Note: the PDK is modified. The flow below ran on ASAP7 with modified .lib files, in which the cells' delays, pin capacitances and power were randomly rescaled. The results are therefore not those of the original ASAP7. The other PDK files (.lef, .gds, wire RC) are unchanged.

## src/rtl/renode_apb3_arbiter.sv

```systemverilog
// Round-robin N:1 APB3 arbiter: serializes requester transfers onto one
// completer port, with an optional wait-state timeout that forces an error.
module renode_apb3_arbiter #(
  parameter int NumRequesters = 2,
  parameter int AddressWidth  = 20,
  parameter int DataWidth     = 32,
  parameter int TimeoutCycles = 0
) (
  input  logic                                       pclk,
  input  logic                                       presetn,
  input  logic [NumRequesters-1:0][AddressWidth-1:0] s_paddr,
  input  logic [NumRequesters-1:0]                   s_psel,
  input  logic [NumRequesters-1:0]                   s_penable,
  input  logic [NumRequesters-1:0]                   s_pwrite,
  input  logic [NumRequesters-1:0][DataWidth-1:0]    s_pwdata,
  output logic [NumRequesters-1:0]                   s_pready,
  output logic [NumRequesters-1:0][DataWidth-1:0]    s_prdata,
  output logic [NumRequesters-1:0]                   s_pslverr,
  output logic [AddressWidth-1:0]                    m_paddr,
  output logic                                       m_psel,
  output logic                                       m_penable,
  output logic                                       m_pwrite,
  output logic [DataWidth-1:0]                       m_pwdata,
  input  logic                                       m_pready,
  input  logic [DataWidth-1:0]                       m_prdata,
  input  logic                                       m_pslverr
);

  localparam int IdxW = (NumRequesters > 1) ? $clog2(NumRequesters) : 1;
  localparam int CntW =
    (TimeoutCycles > 0) ? $clog2(TimeoutCycles + 1) : 1;
  localparam bit TimeoutEn = TimeoutCycles > 0;
  localparam logic [CntW-1:0] WaitLast =
    CntW'(TimeoutEn ? TimeoutCycles - 1 : 0);
  localparam logic [CntW-1:0] WaitMax = CntW'(TimeoutCycles);

  typedef enum logic [1:0] {
    IDLE,
    SETUP,
    ACCESS
  } state_e;

  state_e                  state_q, state_d;
  logic [IdxW-1:0]         rr_q, rr_d;
  logic [IdxW-1:0]         grant_q, grant_d;
  logic [CntW-1:0]         wait_q, wait_d;
  logic [AddressWidth-1:0] addr_q, addr_d;
  logic                    write_q, write_d;
  logic [DataWidth-1:0]    wdata_q, wdata_d;

  logic                    pick_vld;
  logic [IdxW-1:0]         pick_idx;
  logic [IdxW-1:0]         cand;
  logic                    done;
  logic                    forced;

  function automatic logic [IdxW-1:0] wrap_inc(
    input logic [IdxW-1:0] v
  );
    return (int'(v) == NumRequesters - 1) ? '0 : v + IdxW'(1);
  endfunction

  // First requesting index at or above rr_q, wrapping.
  always_comb begin
    pick_vld = 1'b0;
    pick_idx = rr_q;
    cand     = rr_q;
    for (int k = 0; k < NumRequesters; k++) begin
      if (!pick_vld && s_psel[cand]) begin
        pick_vld = 1'b1;
        pick_idx = cand;
      end
      cand = wrap_inc(cand);
    end
  end

  always_comb begin
    state_d = state_q;
    rr_d    = rr_q;
    grant_d = grant_q;
    wait_d  = wait_q;
    addr_d  = addr_q;
    write_d = write_q;
    wdata_d = wdata_q;
    done    = 1'b0;
    forced  = 1'b0;
    unique case (state_q)
      IDLE: begin
        if (pick_vld) begin
          grant_d = pick_idx;
          addr_d  = s_paddr[pick_idx];
          write_d = s_pwrite[pick_idx];
          wdata_d = s_pwdata[pick_idx];
          state_d = SETUP;
        end
      end
      SETUP: begin
        state_d = ACCESS;
        wait_d  = '0;
      end
      ACCESS: begin
        if (m_pready) begin
          done = 1'b1;
        end else if (TimeoutEn && wait_q == WaitLast) begin
          done   = 1'b1;
          forced = 1'b1;
        end else if (wait_q != WaitMax) begin
          wait_d = wait_q + CntW'(1);
        end
        if (done) begin
          state_d = IDLE;
          rr_d    = wrap_inc(grant_q);
        end
      end
      default: state_d = IDLE;
    endcase
  end

  always_ff @(posedge pclk or negedge presetn) begin
    if (!presetn) begin
      state_q <= IDLE;
      rr_q    <= '0;
      grant_q <= '0;
      wait_q  <= '0;
      addr_q  <= '0;
      write_q <= 1'b0;
      wdata_q <= '0;
    end else begin
      state_q <= state_d;
      rr_q    <= rr_d;
      grant_q <= grant_d;
      wait_q  <= wait_d;
      addr_q  <= addr_d;
      write_q <= write_d;
      wdata_q <= wdata_d;
    end
  end

  // Response is routed only to the winner, only in its completion cycle.
  always_comb begin
    s_pready  = '0;
    s_pslverr = '0;
    s_prdata  = '0;
    if (done) begin
      s_pready[grant_q]  = 1'b1;
      s_pslverr[grant_q] = forced | m_pslverr;
      s_prdata[grant_q]  = (forced | write_q) ? '0 : m_prdata;
    end
  end

  assign m_psel    = (state_q != IDLE);
  assign m_penable = (state_q == ACCESS);
  assign m_paddr   = m_psel ? addr_q : '0;
  assign m_pwrite  = m_psel & write_q;
  assign m_pwdata  = (m_psel && write_q) ? wdata_q : '0;

  assert property (@(posedge pclk) disable iff (!presetn)
    (s_penable & ~s_psel) == '0);

endmodule
```

## config.mk

```make
export PLATFORM = asap7
export DESIGN_NAME = renode_apb3_arbiter
export DESIGN_NICKNAME = d
export VERILOG_FILES = /design/src/rtl/renode_apb3_arbiter.sv
export SDC_FILE = /design/constraint.sdc
export NUM_CORES = 1
export LEC_CHECK = 0
export ABC_AREA = 1
export ABC_CLOCK_PERIOD_IN_PS = 370
export BC_NLDM_LIB_FILES = /design/modified/asap7sc7p5t_AO_RVT_FF_nldm_211120.lib /design/modified/asap7sc7p5t_INVBUF_RVT_FF_nldm_220122.lib /design/modified/asap7sc7p5t_OA_RVT_FF_nldm_211120.lib /design/modified/asap7sc7p5t_SIMPLE_RVT_FF_nldm_211120.lib /design/modified/asap7sc7p5t_SEQ_RVT_FF_nldm_220123.lib
export BUFFER_PORTS_ARGS = -buffer_cell BUFx2_ASAP7_75t_R
export CAP_MARGIN = 10
export CORE_MARGIN = 1.2
export CORE_UTILIZATION = 54
export CORNER = BC
export DETAILED_ROUTE_END_ITERATION = 10
export PLACE_DENSITY = 0.95
export SETUP_SLACK_MARGIN = 10.0
export SLEW_MARGIN = 20
export SYNTH_ARGS = -nofsm -noshare
export SYNTH_HDL_FRONTEND = slang
export SYNTH_SLANG_ARGS = --single-unit
```

## constraint.sdc

```tcl
# times in ps, capacitances in fF
create_clock -name pclk -period 370 [get_ports pclk]
set_clock_uncertainty 5 [all_clocks]
set_input_delay 55.5 -clock pclk [delete_from_list [all_inputs] [get_ports pclk]]
set_output_delay 55.5 -clock pclk [all_outputs]
set_load 5 [all_outputs]
```

## asap7_excerpts/config.mk

```make
# From asap7/config.mk (excerpt)
# A value set with ?= is a default, which the design's own settings replace.
export DONT_USE_CELLS          = *x1p*_ASAP7* *xp*_ASAP7*
export DONT_USE_CELLS          += SDF* ICG*
export IO_PLACER_H             ?= M4
export IO_PLACER_V             ?= M5
export PLACE_DENSITY ?= 0.60
export MIN_ROUTING_LAYER       ?= M2
export MIN_CLK_ROUTING_LAYER   ?= M4
export MAX_ROUTING_LAYER       ?= M7
```

## asap7_excerpts/tech.lef

```lef
# From asap7/lef/asap7_tech_1x_201209.lef (excerpt)
LAYER M1
  TYPE ROUTING ;
  DIRECTION VERTICAL ;
  PITCH 0.036 ;
  WIDTH 0.018 ;
END M1
LAYER M2
  TYPE ROUTING ;
  DIRECTION HORIZONTAL ;
  WIDTH 0.018 ;
  PITCH 0.045 0.036 ;
END M2
LAYER M3
  TYPE ROUTING ;
  DIRECTION VERTICAL ;
  PITCH 0.036 ;
  WIDTH 0.018 ;
END M3
LAYER M4
  TYPE ROUTING ;
  DIRECTION HORIZONTAL ;
  PITCH 0.048 ;
  WIDTH 0.024 ;
END M4
LAYER M5
  TYPE ROUTING ;
  DIRECTION VERTICAL ;
  PITCH 0.048 ;
  WIDTH 0.024 ;
END M5
LAYER M6
  TYPE ROUTING ;
  DIRECTION HORIZONTAL ;
  PITCH 0.064 ;
  WIDTH 0.032 ;
END M6
LAYER M7
  TYPE ROUTING ;
  DIRECTION VERTICAL ;
  PITCH 0.064 ;
  WIDTH 0.032 ;
  TYPE ROUTING ;
  DIRECTION VERTICAL ;
END M7
# From asap7/lef/asap7sc7p5t_28_R_1x_220121a.lef (excerpt)
SITE asap7sc7p5t
  CLASS CORE ;
  SIZE 0.054 BY 0.270 ;
END asap7sc7p5t
```

## asap7_excerpts/setRC.tcl

```tcl
# From asap7/setRC.tcl (excerpt)
# Resistance in kohm and capacitance in fF, per um of wire. Final timing uses extracted values instead.
set_layer_rc -layer M2 -resistance 4.62311E-02 -capacitance 1.84542E-01
set_layer_rc -layer M3 -resistance 3.63251E-02 -capacitance 1.53955E-01
set_layer_rc -layer M4 -resistance 2.03083E-02 -capacitance 1.89434E-01
set_layer_rc -layer M5 -resistance 1.93005E-02 -capacitance 1.71593E-01
set_layer_rc -layer M6 -resistance 1.18619E-02 -capacitance 1.76146E-01
set_layer_rc -layer M7 -resistance 1.25311E-02 -capacitance 1.47030E-01
set_wire_rc -signal -resistance 3.23151E-02 -capacitance 1.73323E-01
set_wire_rc -clock -resistance 5.13971E-02 -capacitance 1.44549E-01
```

## asap7_excerpts/modified/cells.lib

```liberty
/* modified .lib: these are not the original PDK's values */
/* Excerpt of the modified library that the flow read. It holds, for a selection of cell families,
   the type with the most instances after synthesis of run 1. It also covers part of the worst setup
   path after synthesis of run 1. Delay tables are given for some arcs of that path, cut to the rows
   and columns near its slews and loads. Further tables are examples, with their first few index
   points only. Units and nominal conditions, the same in each file, are given once. Other cells,
   attributes and tables are omitted. */
/* /design/modified/asap7sc7p5t_AO_RVT_FF_nldm_211120.lib (modified) */
library (asap7sc7p5t_AO_RVT_FF_nldm_211120) {
  delay_model : table_lookup;
  capacitive_load_unit (1,ff);
  leakage_power_unit : "1pW";
  time_unit : "1ps";
  voltage_unit : "1V";
  input_threshold_pct_fall : 50;
  input_threshold_pct_rise : 50;
  nom_voltage : 0.77;
  output_threshold_pct_fall : 50;
  output_threshold_pct_rise : 50;
  slew_lower_threshold_pct_fall : 10;
  slew_lower_threshold_pct_rise : 10;
  slew_upper_threshold_pct_fall : 90;
  slew_upper_threshold_pct_rise : 90;
  lu_table_template (delay_template_7x7_x1) {
    variable_1 : input_net_transition;
    variable_2 : total_output_net_capacitance;
  }
  power_lut_template (power_template_7x7_x1) {
    variable_1 : input_transition_time;
    variable_2 : total_output_net_capacitance;
  }
  cell (AOI21x1_ASAP7_75t_R) {
    area : 0.11664;
    leakage_power () {
      value : 189.863;
    }
    pin (Y) {
      direction : output;
      function : "(!A1 * !B) + (!A2 * !B)";
      timing () {
        related_pin : "A1";
        timing_sense : negative_unate;
        timing_type : combinational;
        cell_rise (delay_template_7x7_x1) {
          index_1 ("5, 10, 20");
          index_2 ("0.36, 0.72, 1.44");
          values ( \
            "4.83419, 5.67354, 7.27279", \
            "5.59576, 6.52886, 8.15581", \
            "6.63772, 7.71213, 9.63033" \
          );
        }
      }
      internal_power () {
        related_pin : "B";
        when : "(!A1 * !A2)";
        rise_power (power_template_7x7_x1) {
          index_1 ("5, 10");
          index_2 ("0.36, 0.72");
          values ( \
            "0.425488, 0.431752", \
            "0.418328, 0.421803" \
          );
        }
      }
    }
    pin (A1) {
      direction : input;
      capacitance : 1.05382;
    }
    pin (A2) {
      direction : input;
      capacitance : 0.926304;
    }
    pin (B) {
      direction : input;
      capacitance : 1.05538;
    }
  }
}
/* /design/modified/asap7sc7p5t_INVBUF_RVT_FF_nldm_220122.lib (modified) */
library (asap7sc7p5t_INVBUF_RVT_FF_nldm_211120) {
  lu_table_template (delay_template_7x7_x1) {
    variable_1 : input_net_transition;
    variable_2 : total_output_net_capacitance;
  }
  cell (BUFx2_ASAP7_75t_R) {
    area : 0.0729;
    leakage_power () {
      value : 151.343;
    }
    pin (Y) {
      direction : output;
      function : "A";
    }
    pin (A) {
      direction : input;
      capacitance : 0.600124;
    }
  }
  cell (BUFx6f_ASAP7_75t_R) {
    area : 0.1458;
    pin (Y) {
      direction : output;
      function : "A";
      timing () {
        related_pin : "A";
        timing_sense : positive_unate;
        timing_type : combinational;
        cell_rise (delay_template_7x7_x1) {
          index_1 ("10, 20, 40, 80");
          index_2 ("5.76, 11.52, 23.04");
          values ( \
            "19.9345, 23.9531, 31.3954", \
            "23.4601, 27.4961, 34.9836", \
            "28.3193, 32.4564, 39.9412", \
            "34.6791, 38.9544, 46.4509" \
          );
        }
      }
    }
    pin (A) {
      direction : input;
      capacitance : 1.38649;
    }
  }
  cell (INVx1_ASAP7_75t_R) {
    area : 0.04374;
    leakage_power () {
      value : 76.9742;
    }
    pin (Y) {
      direction : output;
      function : "!A";
    }
    pin (A) {
      direction : input;
      capacitance : 0.875156;
    }
  }
  cell (INVx2_ASAP7_75t_R) {
    area : 0.05832;
    pin (Y) {
      direction : output;
      function : "!A";
      timing () {
        related_pin : "A";
        timing_sense : negative_unate;
        timing_type : combinational;
        cell_rise (delay_template_7x7_x1) {
          index_1 ("10, 20, 40, 80");
          index_2 ("2.88, 5.76, 11.52");
          values ( \
            "6.82342, 9.86432, 15.9711", \
            "9.01032, 12.6711, 18.7751", \
            "11.9609, 16.9281, 24.2747", \
            "16.1314, 22.7465, 32.686" \
          );
        }
      }
    }
    pin (A) {
      direction : input;
      capacitance : 1.69018;
    }
  }
}
/* /design/modified/asap7sc7p5t_OA_RVT_FF_nldm_211120.lib (modified) */
library (asap7sc7p5t_OA_RVT_FF_nldm_211120) {
  lu_table_template (delay_template_7x7_x1) {
    variable_1 : input_net_transition;
    variable_2 : total_output_net_capacitance;
  }
  cell (OAI21x1_ASAP7_75t_R) {
    area : 0.11664;
    leakage_power () {
      value : 188.644;
    }
    pin (Y) {
      direction : output;
      function : "(!A1 * !A2) + (!B)";
      timing () {
        related_pin : "A1";
        timing_sense : negative_unate;
        timing_type : combinational;
        cell_rise (delay_template_7x7_x1) {
          index_1 ("5, 10");
          index_2 ("0.72, 1.44");
          values ( \
            "10.0638, 12.5929", \
            "12.051, 14.5403" \
          );
        }
      }
    }
    pin (A1) {
      direction : input;
      capacitance : 1.53662;
    }
    pin (A2) {
      direction : input;
      capacitance : 1.33786;
    }
    pin (B) {
      direction : input;
      capacitance : 1.70982;
    }
  }
}
/* /design/modified/asap7sc7p5t_SIMPLE_RVT_FF_nldm_211120.lib (modified) */
library (asap7sc7p5t_SIMPLE_RVT_FF_nldm_250407) {
  lu_table_template (delay_template_7x7) {
    variable_1 : input_net_transition;
    variable_2 : total_output_net_capacitance;
  }
  power_lut_template (power_template_7x7) {
    variable_1 : input_transition_time;
    variable_2 : total_output_net_capacitance;
  }
  cell (NAND2x1_ASAP7_75t_R) {
    area : 0.08748;
    cell_leakage_power : 89.0878;
    leakage_power () {
      value : 89.0878;
    }
    pin (Y) {
      direction : output;
      function : "(!A) + (!B)";
    }
    pin (A) {
      direction : input;
      capacitance : 1.32715;
    }
    pin (B) {
      direction : input;
      capacitance : 1.32908;
    }
  }
  cell (NAND2x2_ASAP7_75t_R) {
    area : 0.1458;
    pin (Y) {
      direction : output;
      function : "(!A) + (!B)";
      timing () {
        related_pin : "B";
        timing_sense : negative_unate;
        timing_type : combinational;
        cell_rise (delay_template_7x7) {
          index_1 ("10, 20, 40, 80");
          index_2 ("1.44, 2.88, 5.76");
          values ( \
            "10.1414, 12.8536, 17.9859", \
            "13.018, 16.5949, 22.295", \
            "17.2425, 21.8918, 29.3738", \
            "23.5603, 29.6938, 39.5177" \
          );
        }
      }
    }
    pin (A) {
      direction : input;
      capacitance : 2.58188;
    }
    pin (B) {
      direction : input;
      capacitance : 2.73276;
    }
  }
  cell (NOR2x1_ASAP7_75t_R) {
    area : 0.08748;
    cell_leakage_power : 62.8459;
    leakage_power () {
      value : 62.8459;
    }
    pin (Y) {
      direction : output;
      function : "(!A * !B)";
      internal_power () {
        related_pin : "B";
        rise_power (power_template_7x7) {
          index_1 ("5, 10");
          index_2 ("0.72, 1.44");
          values ( \
            "0.65271, 0.667794", \
            "0.635939, 0.648449" \
          );
        }
      }
    }
    pin (A) {
      direction : input;
      capacitance : 0.904235;
    }
    pin (B) {
      direction : input;
      capacitance : 0.916478;
    }
  }
  cell (NOR2x2_ASAP7_75t_R) {
    area : 0.1458;
    pin (Y) {
      direction : output;
      function : "(!A * !B)";
      timing () {
        related_pin : "B";
        timing_sense : negative_unate;
        timing_type : combinational;
        cell_fall (delay_template_7x7) {
          index_1 ("10, 20");
          index_2 ("5.76, 11.52");
          values ( \
            "16.3982, 25.2131", \
            "20.3134, 29.2559" \
          );
        }
      }
    }
    pin (A) {
      direction : input;
      capacitance : 1.7499;
    }
    pin (B) {
      direction : input;
      capacitance : 1.84806;
    }
  }
  cell (NOR3x1_ASAP7_75t_R) {
    area : 0.16038;
    pin (Y) {
      direction : output;
      function : "(!A * !B * !C)";
      timing () {
        related_pin : "A";
        timing_sense : negative_unate;
        timing_type : combinational;
        cell_fall (delay_template_7x7) {
          index_1 ("20, 40, 80");
          index_2 ("2.88, 5.76, 11.52");
          values ( \
            "21.43, 30.386, 47.8676", \
            "27.3009, 38.215, 56.0933", \
            "35.1467, 49.479, 71.6746" \
          );
        }
      }
    }
    pin (A) {
      direction : input;
      capacitance : 1.19124;
    }
    pin (B) {
      direction : input;
      capacitance : 1.15909;
    }
    pin (C) {
      direction : input;
      capacitance : 1.12648;
    }
  }
  cell (TIEHIx1_ASAP7_75t_R) {
    area : 0.04374;
    cell_leakage_power : 2.20536;
    leakage_power () {
      value : 2.20536;
    }
    pin (H) {
      direction : output;
      function : "1";
    }
  }
}
/* /design/modified/asap7sc7p5t_SEQ_RVT_FF_nldm_220123.lib (modified) */
library (asap7sc7p5t_SEQ_RVT_FF_nldm_220123) {
  lu_table_template (delay_template_7x7) {
    variable_1 : input_net_transition;
    variable_2 : total_output_net_capacitance;
  }
  power_lut_template (passive_power_template_7x1) {
    variable_1 : input_transition_time;
  }
  cell (DFFASRHQNx1_ASAP7_75t_R) {
    area : 0.37908;
    leakage_power () {
      value : 394.689;
    }
    pin (QN) {
      direction : output;
      function : "IQN";
      timing () {
        related_pin : "CLK";
        timing_sense : non_unate;
        timing_type : rising_edge;
        cell_fall (delay_template_7x7) {
          index_1 ("5, 10");
          index_2 ("1.44, 2.88");
          values ( \
            "42.4627, 49.0944", \
            "44.0768, 50.7092" \
          );
        }
      }
    }
    pin (CLK) {
      direction : input;
      capacitance : 0.417616;
      internal_power () {
        when : "(!D * !RESETN * !SETN * !QN)";
        rise_power (passive_power_template_7x1) {
          index_1 ("5, 10, 20");
          values ( \
            "0.485025, 0.478007, 0.471209" \
          );
        }
      }
    }
    pin (D) {
      direction : input;
      capacitance : 0.517446;
    }
    pin (RESETN) {
      direction : input;
      capacitance : 0.666414;
    }
    pin (SETN) {
      direction : input;
      capacitance : 0.966502;
    }
    ff (IQN,IQNN) {
      clear : "!SETN";
      clocked_on : "CLK";
      next_state : "!D";
      preset : "!RESETN";
    }
  }
}
```

(results with the modified .lib)
* Word-level counts from Yosys, hierarchy flattened
Cells that the tools add are included.
Storage, ports and cells: bits in registers 57, latch bits 0, RAM bits 0, bits in read-only memories 0, bits of input ports 146, output and inout bits 123, word-level logic and storage cells 60, memories kept 0
Cells by class: add/subtract/negate cells 2, multipliers 0, divide/modulo/power cells 0, $lt $le $gt $ge 5, equality and inequality tests 4, shift-type cells 0, multiplexer cells 31, bitwise logic cells 3, reductions and logical operators 9
Operators with widths (number):
- 32-bit 2-to-1 mux | 5
- 64-bit AND | 1
- 64-bit 2-to-1 mux | 1
- 20-bit 2-to-1 mux | 3
- 32-bit demux with 1-bit select | 1
- 1-bit 2-to-1 mux | 15
- 1-bit by 2-bit < comparator with 1-bit output (second input constant) | 4
- 2-bit 2-to-1 mux | 4
- 2-bit one-hot mux with 3 select lines | 1
- 2-bit AND reduction | 3
- 1-bit logical AND | 3
- 1-bit adder (second input constant) | 2
- 2-bit AND | 1
- 2-bit by 1-bit equality test with 1-bit output (second input constant) | 1
- 2-bit equality test (second input constant) | 1
- 2-bit zero test | 1
- 2-bit by 1-bit inequality test with 1-bit output (second input constant) | 1
- 2-bit inequality test (second input constant) | 1
- 2-bit nonzero test | 1
- 1-bit AND | 1
- 1-bit demux with 1-bit select | 1
- 1-bit greater-or-equal comparator (second input constant) | 1
- 1-bit zero test | 1

* Longest topological paths before layout
Gate-level depths: netlist of run 1.
depth in word-level cells 8, depth in mapped cells 7, gate-level depth less buffers 6

* Worst setup path before layout of run 1
Ideal clock, no wire load.
path kind flip-flop to output port, from register state_q[0], to output s_prdata[33] (netlist bit), data arrival time 192.7 ps, data required time 309.5 ps, setup slack 116.8 ps, cell stages (with the launch flop) 7, buffers on the path 2, cells stage by stage DFFASRHQNx1 -> INVx2 -> NOR2x2 -> NAND2x2 -> BUFx6f -> BUFx6f -> NOR3x1
RTL lines:
- start: declaration | line 43 | state_e state_q, state_d;
- start signal: assignment | line 129 | state_q <= state_d;
- end: declaration | line 17 | output logic [NumRequesters-1:0][DataWidth-1:0] s_prdata,

* Cells and area after synthesis of run 1, for the excerpt's cell types
Instances and area:
- INVx1 | number 172, total area 7.523 um^2
- AOI21x1 | number 163, total area 19.012 um^2
- NOR2x1 | number 110, total area 9.623 um^2
- NOR3x1 | number 66, total area 10.585 um^2
- DFFASRHQNx1 | number 57, total area 21.608 um^2
- BUFx2 | number 40, total area 2.916 um^2
- NAND2x1 | number 33, total area 2.887 um^2
- BUFx6f | number 2, total area 0.292 um^2
- NOR2x2 | number 2, total area 0.292 um^2
- NAND2x2 | number 1, total area 0.146 um^2
- OAI21x1 | number 1, total area 0.117 um^2
- INVx2 | number 1, total area 0.058 um^2
- TIEHIx1 | number 1, total area 0.044 um^2
- types not in the excerpt (3) | number 10, total area 0.962 um^2
- total | number 659, total area 76.064 um^2

* Worst setup path after synthesis of run 1, arc by arc
Ideal clock, no wire load.
Start of the path: path kind flip-flop to output port, clock arrival at the launching flip-flop 0.0 ps
Arc by arc:
- DFFASRHQNx1 | arc CLK to QN, transitions rise to fall, input slew 0.0 ps, fanout 2, output load 2.59 fF, arc delay 46.2 ps, output arrival 46.2 ps
- INVx2 | arc A to Y, transitions fall to rise, input slew 26.6 ps, fanout 3, output load 3.54 fF, arc delay 10.9 ps, output arrival 57.1 ps
- NOR2x2 | arc B to Y, transitions rise to fall, input slew 13.4 ps, fanout 4, output load 9.18 fF, arc delay 23.0 ps, output arrival 80.1 ps
- NAND2x2 | arc B to Y, transitions fall to rise, input slew 39.0 ps, fanout 6, output load 4.51 fF, arc delay 25.8 ps, output arrival 105.9 ps
- BUFx6f | arc A to Y, transitions rise to rise, input slew 30.3 ps, fanout 10, output load 12.11 fF, arc delay 30.4 ps, output arrival 136.3 ps
- BUFx6f | arc A to Y, transitions rise to rise, input slew 22.1 ps, fanout 10, output load 11.51 fF, arc delay 28.0 ps, output arrival 164.3 ps
- NOR3x1 | arc A to Y, transitions rise to fall, input slew 21.0 ps, fanout 1, output load 5.00 fF, arc delay 28.4 ps, output arrival 192.7 ps
At the end point: data arrival time 192.7 ps, data required time 309.5 ps, setup slack 116.8 ps

(results with the modified .lib)
==> flow_metrics.tcl, run 1 <==
set metrics [dict create \
    p_leak_nw 87.07 \
    maxCapViolCount 0 \
    route.vias.total 6929 \
    rsz0062_at_grt "no" \
    die_y_um 14.27 \
    finalSetupViolations 0 \
    diodes 0 \
    synth.cells.most_frequent "INVx1 (172), AOI21x1 (163), NOR2x1 (110)" \
    startpoint_type "flop" \
    crit_fanout 22 \
    critPathCaptureType "primary output" \
    drc 0 \
    cts.sinks 57 \
    dieArea_um2 203.6 \
    hold_path_class "input port to flop" \
    dpl.cell_count 1035 \
    nNetsFinal 1168 \
    vdd_drop_max_uv 13090 \
    cp-startpoint "state_q[0]" \
    finalWeightedCongestion 0.5702 \
    start_util_pct 55.40 \
    min_from "s_pwdata[19]" \
    power.density_nw_per_um2 25970 \
    setup_tns_ps 0 \
    grt_pass1_wl_um 3351 \
    synth-seq-area-share_pct 28.41 \
    htreeDepth 3 \
    cp_data_arrival_time_ps 289 \
    hold_violations 0 \
    synth.most_common_cell "INVx1" \
    synth_top_area_share_pct 28.41 \
    ff2ff_setup_slack_ps 119 \
    synthDistinctLibCells 16 \
    syn-cell-area_um2 76.06 \
    cts.clk_slew.worst_paths_ps 20 \
    async_reset_ff_share_pct 100.0 \
    drv_slew 0 \
    outcome "completed" \
    reg2reg_from "state_q[1]" \
    insertion_delay_ps 63 \
    tightest_slew_ps 251.0 \
    pin_count 269 \
    synth_comb_area_leader "simple AND/OR/NAND/NOR gates" \
    hold_path_depth 5 \
    routed_wirelength_um 2166 \
    die_w_um 14.27 \
    core_um2 137.3 \
    overflow 0 \
    syn_inst 659 \
    path_class "flop to primary output" \
    io_buffers 266 \
    max_freq_mhz 2864 \
    drt_iter0_markers 144 \
    netlist_top_cells_area "DFFASRHQNx1 (28%), AOI21x1 (25%), NOR3x1 (14%), NOR2x1 (13%), INVx1 (9.9%)" \
    grt_pass1_vias 6715 \
    first_pass_iters 4 \
    synth-compound-area-share_pct 25.49 \
    hold_ws_ps 3.449 \
    grt_max_degree 58 \
    synth_warnings 1 \
    antenna_left 0 \
    area_growth_pct 37.97 \
    r2r-end "wdata_q[1]" \
    root_buffer "BUFx4" \
    min_period_ps 349.2 \
    cts_max_path_buffers 2 \
    yosys.area_share.adder_pct 0 \
    rr_worst_depth 5 \
    place_area_um2 98.60 \
    synth-simple-area-share_pct 30.94 \
    track_usage_pct 12.61 \
    cp.required_ps 310 \
    synth_xor_area_share_pct 0 \
    hpwl_um 1587 \
    relSlewSlack_pct 21.56 \
    numCtsBuffers 9 \
    drt-vias-per-instance 6.226 \
    postSynthAreaPerCell_um2 0.1154 \
    avgRoutedWirePerCell_um 1.946 \
    design_area_um2 104.9 \
    min_period_over_period_pct 94.37 \
    rows 43 \
    hold-path-endpoint "wdata_q[19]" \
    ys_ff_latch 57 \
    final_core_util_pct 76.44 \
    final_cells 1113 \
    cts_tree "built" \
    netlist.top_cell.by_area "DFFASRHQNx1" \
    drive_gt1_share_pct 35.64 \
    ys.flop_type "DFFASRHQNx1" \
]
==> worst max-delay path by stage <==
stage | endpoint | slack [ps] | cells after the start
6_report | s_prdata[22] | 21 | 6
5_1_grt | s_prdata[61] | 11 | 6
4_1_cts | s_prdata[22] | 10 | 6
3_5_place_dp | s_prdata[57] | 65 | 4
3_3_place_gp | s_prdata[57] | 69 | 4
2_1_floorplan | s_prdata[33] | 117 | 6
==> worst max-delay path, cell delays in order (launching register included) <==
cell,delay [ps]
DFFASRHQNx1,52
INVx2,11
NOR2x2,17
NAND2x2,35
BUFx10,45
NOR3x1,21
BUFx2,36
==> per-layer routing <==
metal / track usage, % / up-vias / wire [um]
M2: 25.23 / 3562 / 670
M1: - / 2658 / -
M3: 25.18 / 577 / 1045
M6: 0 / 0 / 0
M7: 0 / - / 0
M4: 6.282 / 132 / 324
M5: 5.105 / 0 / 125
==> state kept, by name, summed over array words and instances, names as in the netlist <==
name	count
write_q	1
grant_q	1
state_q	2
addr_q	20
rr_q	1
wdata_q	32
==> repair_timing <==
action,in CTS,in global routing
gates resized for setup,3,5
setup endpoints to repair,59,74
setup buffers,0,9
pin swaps,0,1
hold endpoints to repair,53,0
hold buffers,53,0
==> stage by stage <==
stage | setup WS, ps | power, W
after floorplan | 116.8 | 0.002030
after detailed placement | 65.36 | 0.002456
after CTS | 9.952 | 0.002695
final | 20.82 | 0.002725
after global placement | 68.94 | 0.002436
after global routing | 10.82 | 0.002807
==> cell type report <==
class / instances / area, um2
Tie cell: 57 / 2.493
Timing Repair Buffer: 346 / 26.26
Sequential cell: 57 / 21.61
Clock buffer: 14 / 1.414
Fill cell: 598 / 32.35
Multi-Input combinational cell: 378 / 42.98
Clock inverter: 2 / 0.08748
Tap cell: 86 / 2.508
Inverter: 173 / 7.596
==> cell families after synthesis <==
kind of cell	Yosys count
compound gates	166
buf+inv	223
flops	57
other cells	1
simple gates	212
==> cell usage in the layout (no fill, tap or decap), types with 2 or more instances in the layout <==
cell type / n
NOR2x1: 110
BUFx3: 16
BUFx4f: 5
NAND2x1: 32
BUFx4: 9
NOR3x1: 66
INVx1: 173
NAND2x2: 2
INVx2: 2
BUFx6f: 8
BUFx2: 321
NOR2x2: 2
AOI21x1: 163
TIEHIx1: 57
DFFASRHQNx1: 57
==> power breakdown <==
group | internal (W) | leakage (nW) | switching (W)
combinational | 0.000775 | 70.9 | 0.00101
sequential | 0.000615 | 14.3 | 0.0000937
clock | 0.000149 | 1.87 | 0.0000770
total | 0.00154 | 87.1 | 0.00119
No activity file was read; power rests on OpenSTA's default activity.
==> run 2, diff against run 1 <==
Settings changed: REMOVE_ABC_BUFFERS set to 1.
(results with the modified .lib)
==> flow_metrics.tcl, run 2 (synthesis gave the netlist of run 1 again) <==
set metrics [dict create \
    outcome "completed" \
    routed_wirelength_um 2163 \
    diodes 0 \
    hold_path_class "input port to flop" \
    drc 0 \
    setup_slack_ps 19.94 \
    io_buffers 266 \
    htreeDepth 3 \
    cts.clk_slew.worst_paths_ps 20 \
    maxCapViolCount 0 \
    layout_commonest_cell "BUFx2" \
    dieArea_um2 203.6 \
    hpwl_um 1550 \
    p_leak_nw 85.48 \
    largest_reg_flops 32 \
    insertion_delay_ps 64 \
    cp-startpoint "state_q[0]" \
    r2r-end "wdata_q[20]" \
    power.density_nw_per_um2 25770 \
    total_power_w 0.002688 \
    rsz0062_at_grt "yes" \
    die_w_um 14.27 \
    cts_max_path_buffers 2 \
    core_um2 137.3 \
    hold_violations 0 \
    drive_gt1_share_pct 35.29 \
    grt_pass1_vias 6683 \
    antenna_left 0 \
    startpoint_type "flop" \
    top_register "wdata_q" \
    design_area_um2 104.3 \
    layout_common_cells "BUFx2 (321), INVx1 (174), AOI21x1 (163), NOR2x1 (110), NOR3x1 (66)" \
    pin_count 269 \
    finalSetupViolations 0 \
    place_area_um2 98.49 \
    critPathCaptureType "primary output" \
    min_period_over_period_pct 94.61 \
    overflow 0 \
    cts_tree "built" \
    path_class "flop to primary output" \
    rows 43 \
    grt_pass1_wl_um 3389 \
    root_buffer "BUFx4" \
    m2_length_um 651 \
    start_util_pct 55.40 \
    drt-vias-per-instance 6.171 \
    drv_slew 0 \
    avgRoutedWirePerCell_um 1.950 \
    rr_worst_depth 7 \
    numCtsBuffers 9 \
    crit_end "s_prdata[43]" \
    cp.required_ps 310 \
    first_pass_iters 4 \
    min_period_ps 350.1 \
    grt_max_degree 58 \
    crit_fanout 29 \
    preCtsSetupSlack_ps 75.85 \
    cp_data_arrival_time_ps 290 \
    route.vias.total 6844 \
    reg2reg_from "rr_q" \
    relSlewSlack_pct 30.09 \
    reg_top3 "wdata_q: 32 flops, addr_q: 20 flops, state_q: 2 flops" \
    vdd_drop_max_uv 9137 \
    nNetsFinal 1164 \
    max_freq_mhz 2857 \
    wl_m3_um 1017 \
    track_usage_pct 12.78 \
    cts.sinks 57 \
    m4_wirelength_um 358 \
    fillCellCount 625 \
    final_core_util_pct 75.96 \
    area_growth_pct 37.11 \
    tightest_slew_ps 223.7 \
    setup_tns_ps 0 \
    die_y_um 14.27 \
    ff2ff_setup_slack_ps 124 \
    drt_iter0_markers 154 \
    finalWeightedCongestion 0.5778 \
]
run 2: changes by cell type in the layout (fill, tap and decap cells not counted), sizes merged:
cell / delta
BUF: -6
INV: +2
run 2: worst max-delay path: stages, from the launching register on:
cell and delay (ps):
DFFASRHQNx1 53, INVx2 12, NOR2x2 17, NAND2x2 31, BUFx10 44, NOR3x1 20
BUFx2 39
run 2: routing by layer:
| layer | GRT usage [%] | part of all wire (%) |
|---|---|---|
| M6 | 0 | 0 |
| M3 | 25.36 | 47 |
| M7 | 0 | 0 |
| M2 | 24.46 | 30 |
| M4 | 7.653 | 17 |
| M5 | 5.344 | 6.2 |
run 2: timing repair:
action / CTS / global route
setup buffers: 0 / 5
gates resized for setup: 2 / 3
pin swaps: 0 / 1
hold endpoints to repair: 52 / 1
setup endpoints to repair: 13 / 64
hold buffers: 52 / 1
run 2: worst min path at each step:
stage,from,to,slack [ps],depth (start not counted)
2_1_floorplan,presetn,addr_q[0],33,0
3_3_place_gp,wdata_q[9],wdata_q[9],46,3
3_5_place_dp,wdata_q[2],wdata_q[2],46,3
4_1_cts,s_paddr[24],addr_q[4],0.6,3
5_1_grt,s_pwdata[7],wdata_q[7],1,5
6_report,s_pwdata[22],wdata_q[22],3,5
run 2: final cells by class:
| type | instances | area, um2 | share of cell area [%] |
|---|---|---|---|
| inverter | 173 | 7.596 | 7.284 |
| sequential | 57 | 21.61 | 20.72 |
| multi-input combinational | 378 | 42.98 | 41.21 |
| clock inverter | 4 | 0.1895 | 0.1817 |
| clock buffer | 12 | 1.181 | 1.132 |
| timing repair buffer | 342 | 25.73 | 24.67 |
| tie | 57 | 2.493 | 2.391 |
| tap | 86 | 2.508 | 2.405 |
run 2: stage by stage:
step | instances | hold WS, ps
2_1_floorplan | 665 | 32.75
3_5_place_dp | 1035 | 45.77
4_1_cts | 1103 | 0.5570
3_3_place_gp | 1035 | 45.51
5_1_grt | 1109 | 1.482
6_report | 1109 | 2.986
run 2: power breakdown:
| part | internal, W | leakage [nW] | switching, W |
|---|---|---|---|
| registers | 0.000615 | 14.3 | 0.0000936 |
| logic | 0.000758 | 69.5 | 0.00101 |
| clock network | 0.000129 | 1.69 | 0.0000794 |
| total | 0.00150 | 85.5 | 0.00119 |
==> run 3, diff against run 2 <==
--- a/config.mk
+++ b/config.mk
@@ -19,2 +19,3 @@
 export SETUP_SLACK_MARGIN = 10.0
+export SKIP_LAST_GASP = 1
 export SLEW_MARGIN = 20
==> constraint.sdc (replaced) <==
# times in ps, capacitances in fF
create_clock -name pclk -period 370 [get_ports pclk]
set_clock_uncertainty 5 [all_clocks]
set_input_delay 74 -clock pclk [delete_from_list [all_inputs] [get_ports pclk]]
set_output_delay 74 -clock pclk [all_outputs]
set_load 5 [all_outputs]
(results with the modified .lib)
==> flow_metrics.tcl, run 3 (synthesis gave the netlist of run 1 again) <==
set metrics [dict create \
    outcome "completed" \
    final_core_util_pct 73.92 \
    finalWeightedCongestion 0.5660 \
    io_buffers 266 \
    avgRoutedWirePerCell_um 1.849 \
    diodes 0 \
    rr_worst_depth 5 \
    slowest_stage "DFFASRHQNx1" \
    grt_max_degree 58 \
    first_pass_iters 4 \
    power.density_nw_per_um2 26520 \
    max_freq_mhz 2830 \
    crit_fanout 13 \
    crit_family "buffers and inverters" \
    root_buffer "BUFx4" \
    finalSetupViolations 0 \
    total_power_w 0.002692 \
    ff2ff_setup_slack_ps 119 \
    path_class "flop to primary output" \
    worstPathCellList "BUFx4f -> NAND2x1 -> NOR3x1 -> BUFx2" \
    rsz0062_at_grt "yes" \
    antenna_left 0 \
    hpwl_um 1585 \
    vdd_drop_max_uv 7996 \
    drive_gt1_share_pct 32.00 \
    cts_max_path_buffers 2 \
    hold_path_depth 3 \
    preCtsSetupSlack_ps 44.23 \
    grt_pass1_vias 6304 \
    startpoint_type "flop" \
    drt-vias-per-instance 6.090 \
    overflow 0 \
    pin_count 269 \
    routed_wirelength_um 1962 \
    cts.clk_slew.worst_paths_ps 19 \
    htreeDepth 3 \
    layout_common_cells "BUFx2 (266), INVx1 (175), AOI21x1 (163), NOR2x1 (110), NOR3x1 (66)" \
    grt_pass1_wl_um 3084 \
    p_leak_nw 83.72 \
    hold_violations 0 \
    nNetsFinal 1116 \
    cp_data_arrival_time_ps 274 \
    path_buf_inv 2 \
    min_period_over_period_pct 95.50 \
    drv_slew 0 \
    largest_reg_flops 32 \
    hold_path_class "input port to flop" \
    track_usage_pct 11.65 \
    setup_tns_ps 0 \
    insertion_delay_ps 63 \
    hold-path-endpoint "wdata_q[26]" \
    min_period_ps 353.4 \
    hold_ws_ps 16.91 \
    critical-path-max-stage-delay_ps 66 \
    min_from "s_pwdata[58]" \
    top_register "wdata_q" \
    setup_slack_ps 16.65 \
    area_growth_pct 33.43 \
    r2r-end "wdata_q[24]" \
    reg2reg_from "state_q[1]" \
    critPathCaptureType "primary output" \
    relSlewSlack_pct 30.39 \
    rows 43 \
    dieArea_um2 203.6 \
    cts.sinks 57 \
    maxCapViolCount 0 \
    drc 0 \
    layout_commonest_cell "BUFx2" \
    core_um2 137.3 \
    route.vias.total 6461 \
    numCtsBuffers 9 \
    die_w_um 14.27 \
    start_util_pct 55.40 \
    tightest_slew_ps 222.7 \
    cts_tree "built" \
    cp.required_ps 291 \
    reg_top3 "wdata_q: 32 flops, addr_q: 20 flops, state_q: 2 flops" \
    fillCellCount 641 \
    drt_iter0_markers 175 \
    die_y_um 14.27 \
]
-- run 3: metrics by stage --
stage	std cells	area (um2)
5_1_grt	1061	101.5
6_report	1061	101.5
3_5_place_dp	1041	99.60
2_1_floorplan	665	74.61
3_3_place_gp	1040	99.33
4_1_cts	1059	101.2
-- run 3: cell type report --
class                      instances  area (um2)  area share, %
clock inverter                     4      0.1895         0.1868
tap                               86       2.508          2.471
inverter                         173       7.582          7.470
multi-input combinational        378       42.98          42.35
clock buffer                      12       1.181          1.164
sequential                        57       21.61          21.29
timing repair buffer             294       22.95          22.61
tie                               57       2.493          2.457
-- run 3: layer usage --
metal	vias to the layer above	track usage, %	routed length (um)
M2	3249	22.21	597
M1	2554	-	-
M4	118	8.148	363
M5	0	5.284	131
M3	540	21.94	869
M6	0	0	0
M7	-	0	0
-- run 3: tightest hold or removal path, stage by stage --
cell	delay (ps)
BUFx2	15
AOI21x1	6
AOI21x1	5
-- run 3: timing repair --
| action | CTS | global route |
|---|---|---|
| pin swaps | 1 | 1 |
| hold buffers | 0 | 0 |
| setup buffers | 2 | 2 |
| setup endpoints to repair | 61 | 19 |
| gates resized for setup | 1 | 3 |
-- run 3: how the worst max path moves through the flow --
| stage | startpoint | end | cells after the start |
|---|---|---|---|
| after global routing | write_q | s_prdata[63] | 4 |
| after global placement | m_pready | s_prdata[61] | 5 |
| final | write_q | s_prdata[63] | 4 |
| after floorplan | s_psel[1] | addr_q[0] | 5 |
| after CTS | write_q | s_prdata[63] | 4 |
| after detailed placement | m_pready | s_prdata[41] | 5 |
-- run 3: where the power goes --
group          total (W)  internal [W]  switching (W)  leakage [nW]
registers       0.000709      0.000615      0.0000937          14.3
logic            0.00178      0.000780       0.000997          67.7
clock network   0.000206      0.000129      0.0000772          1.69
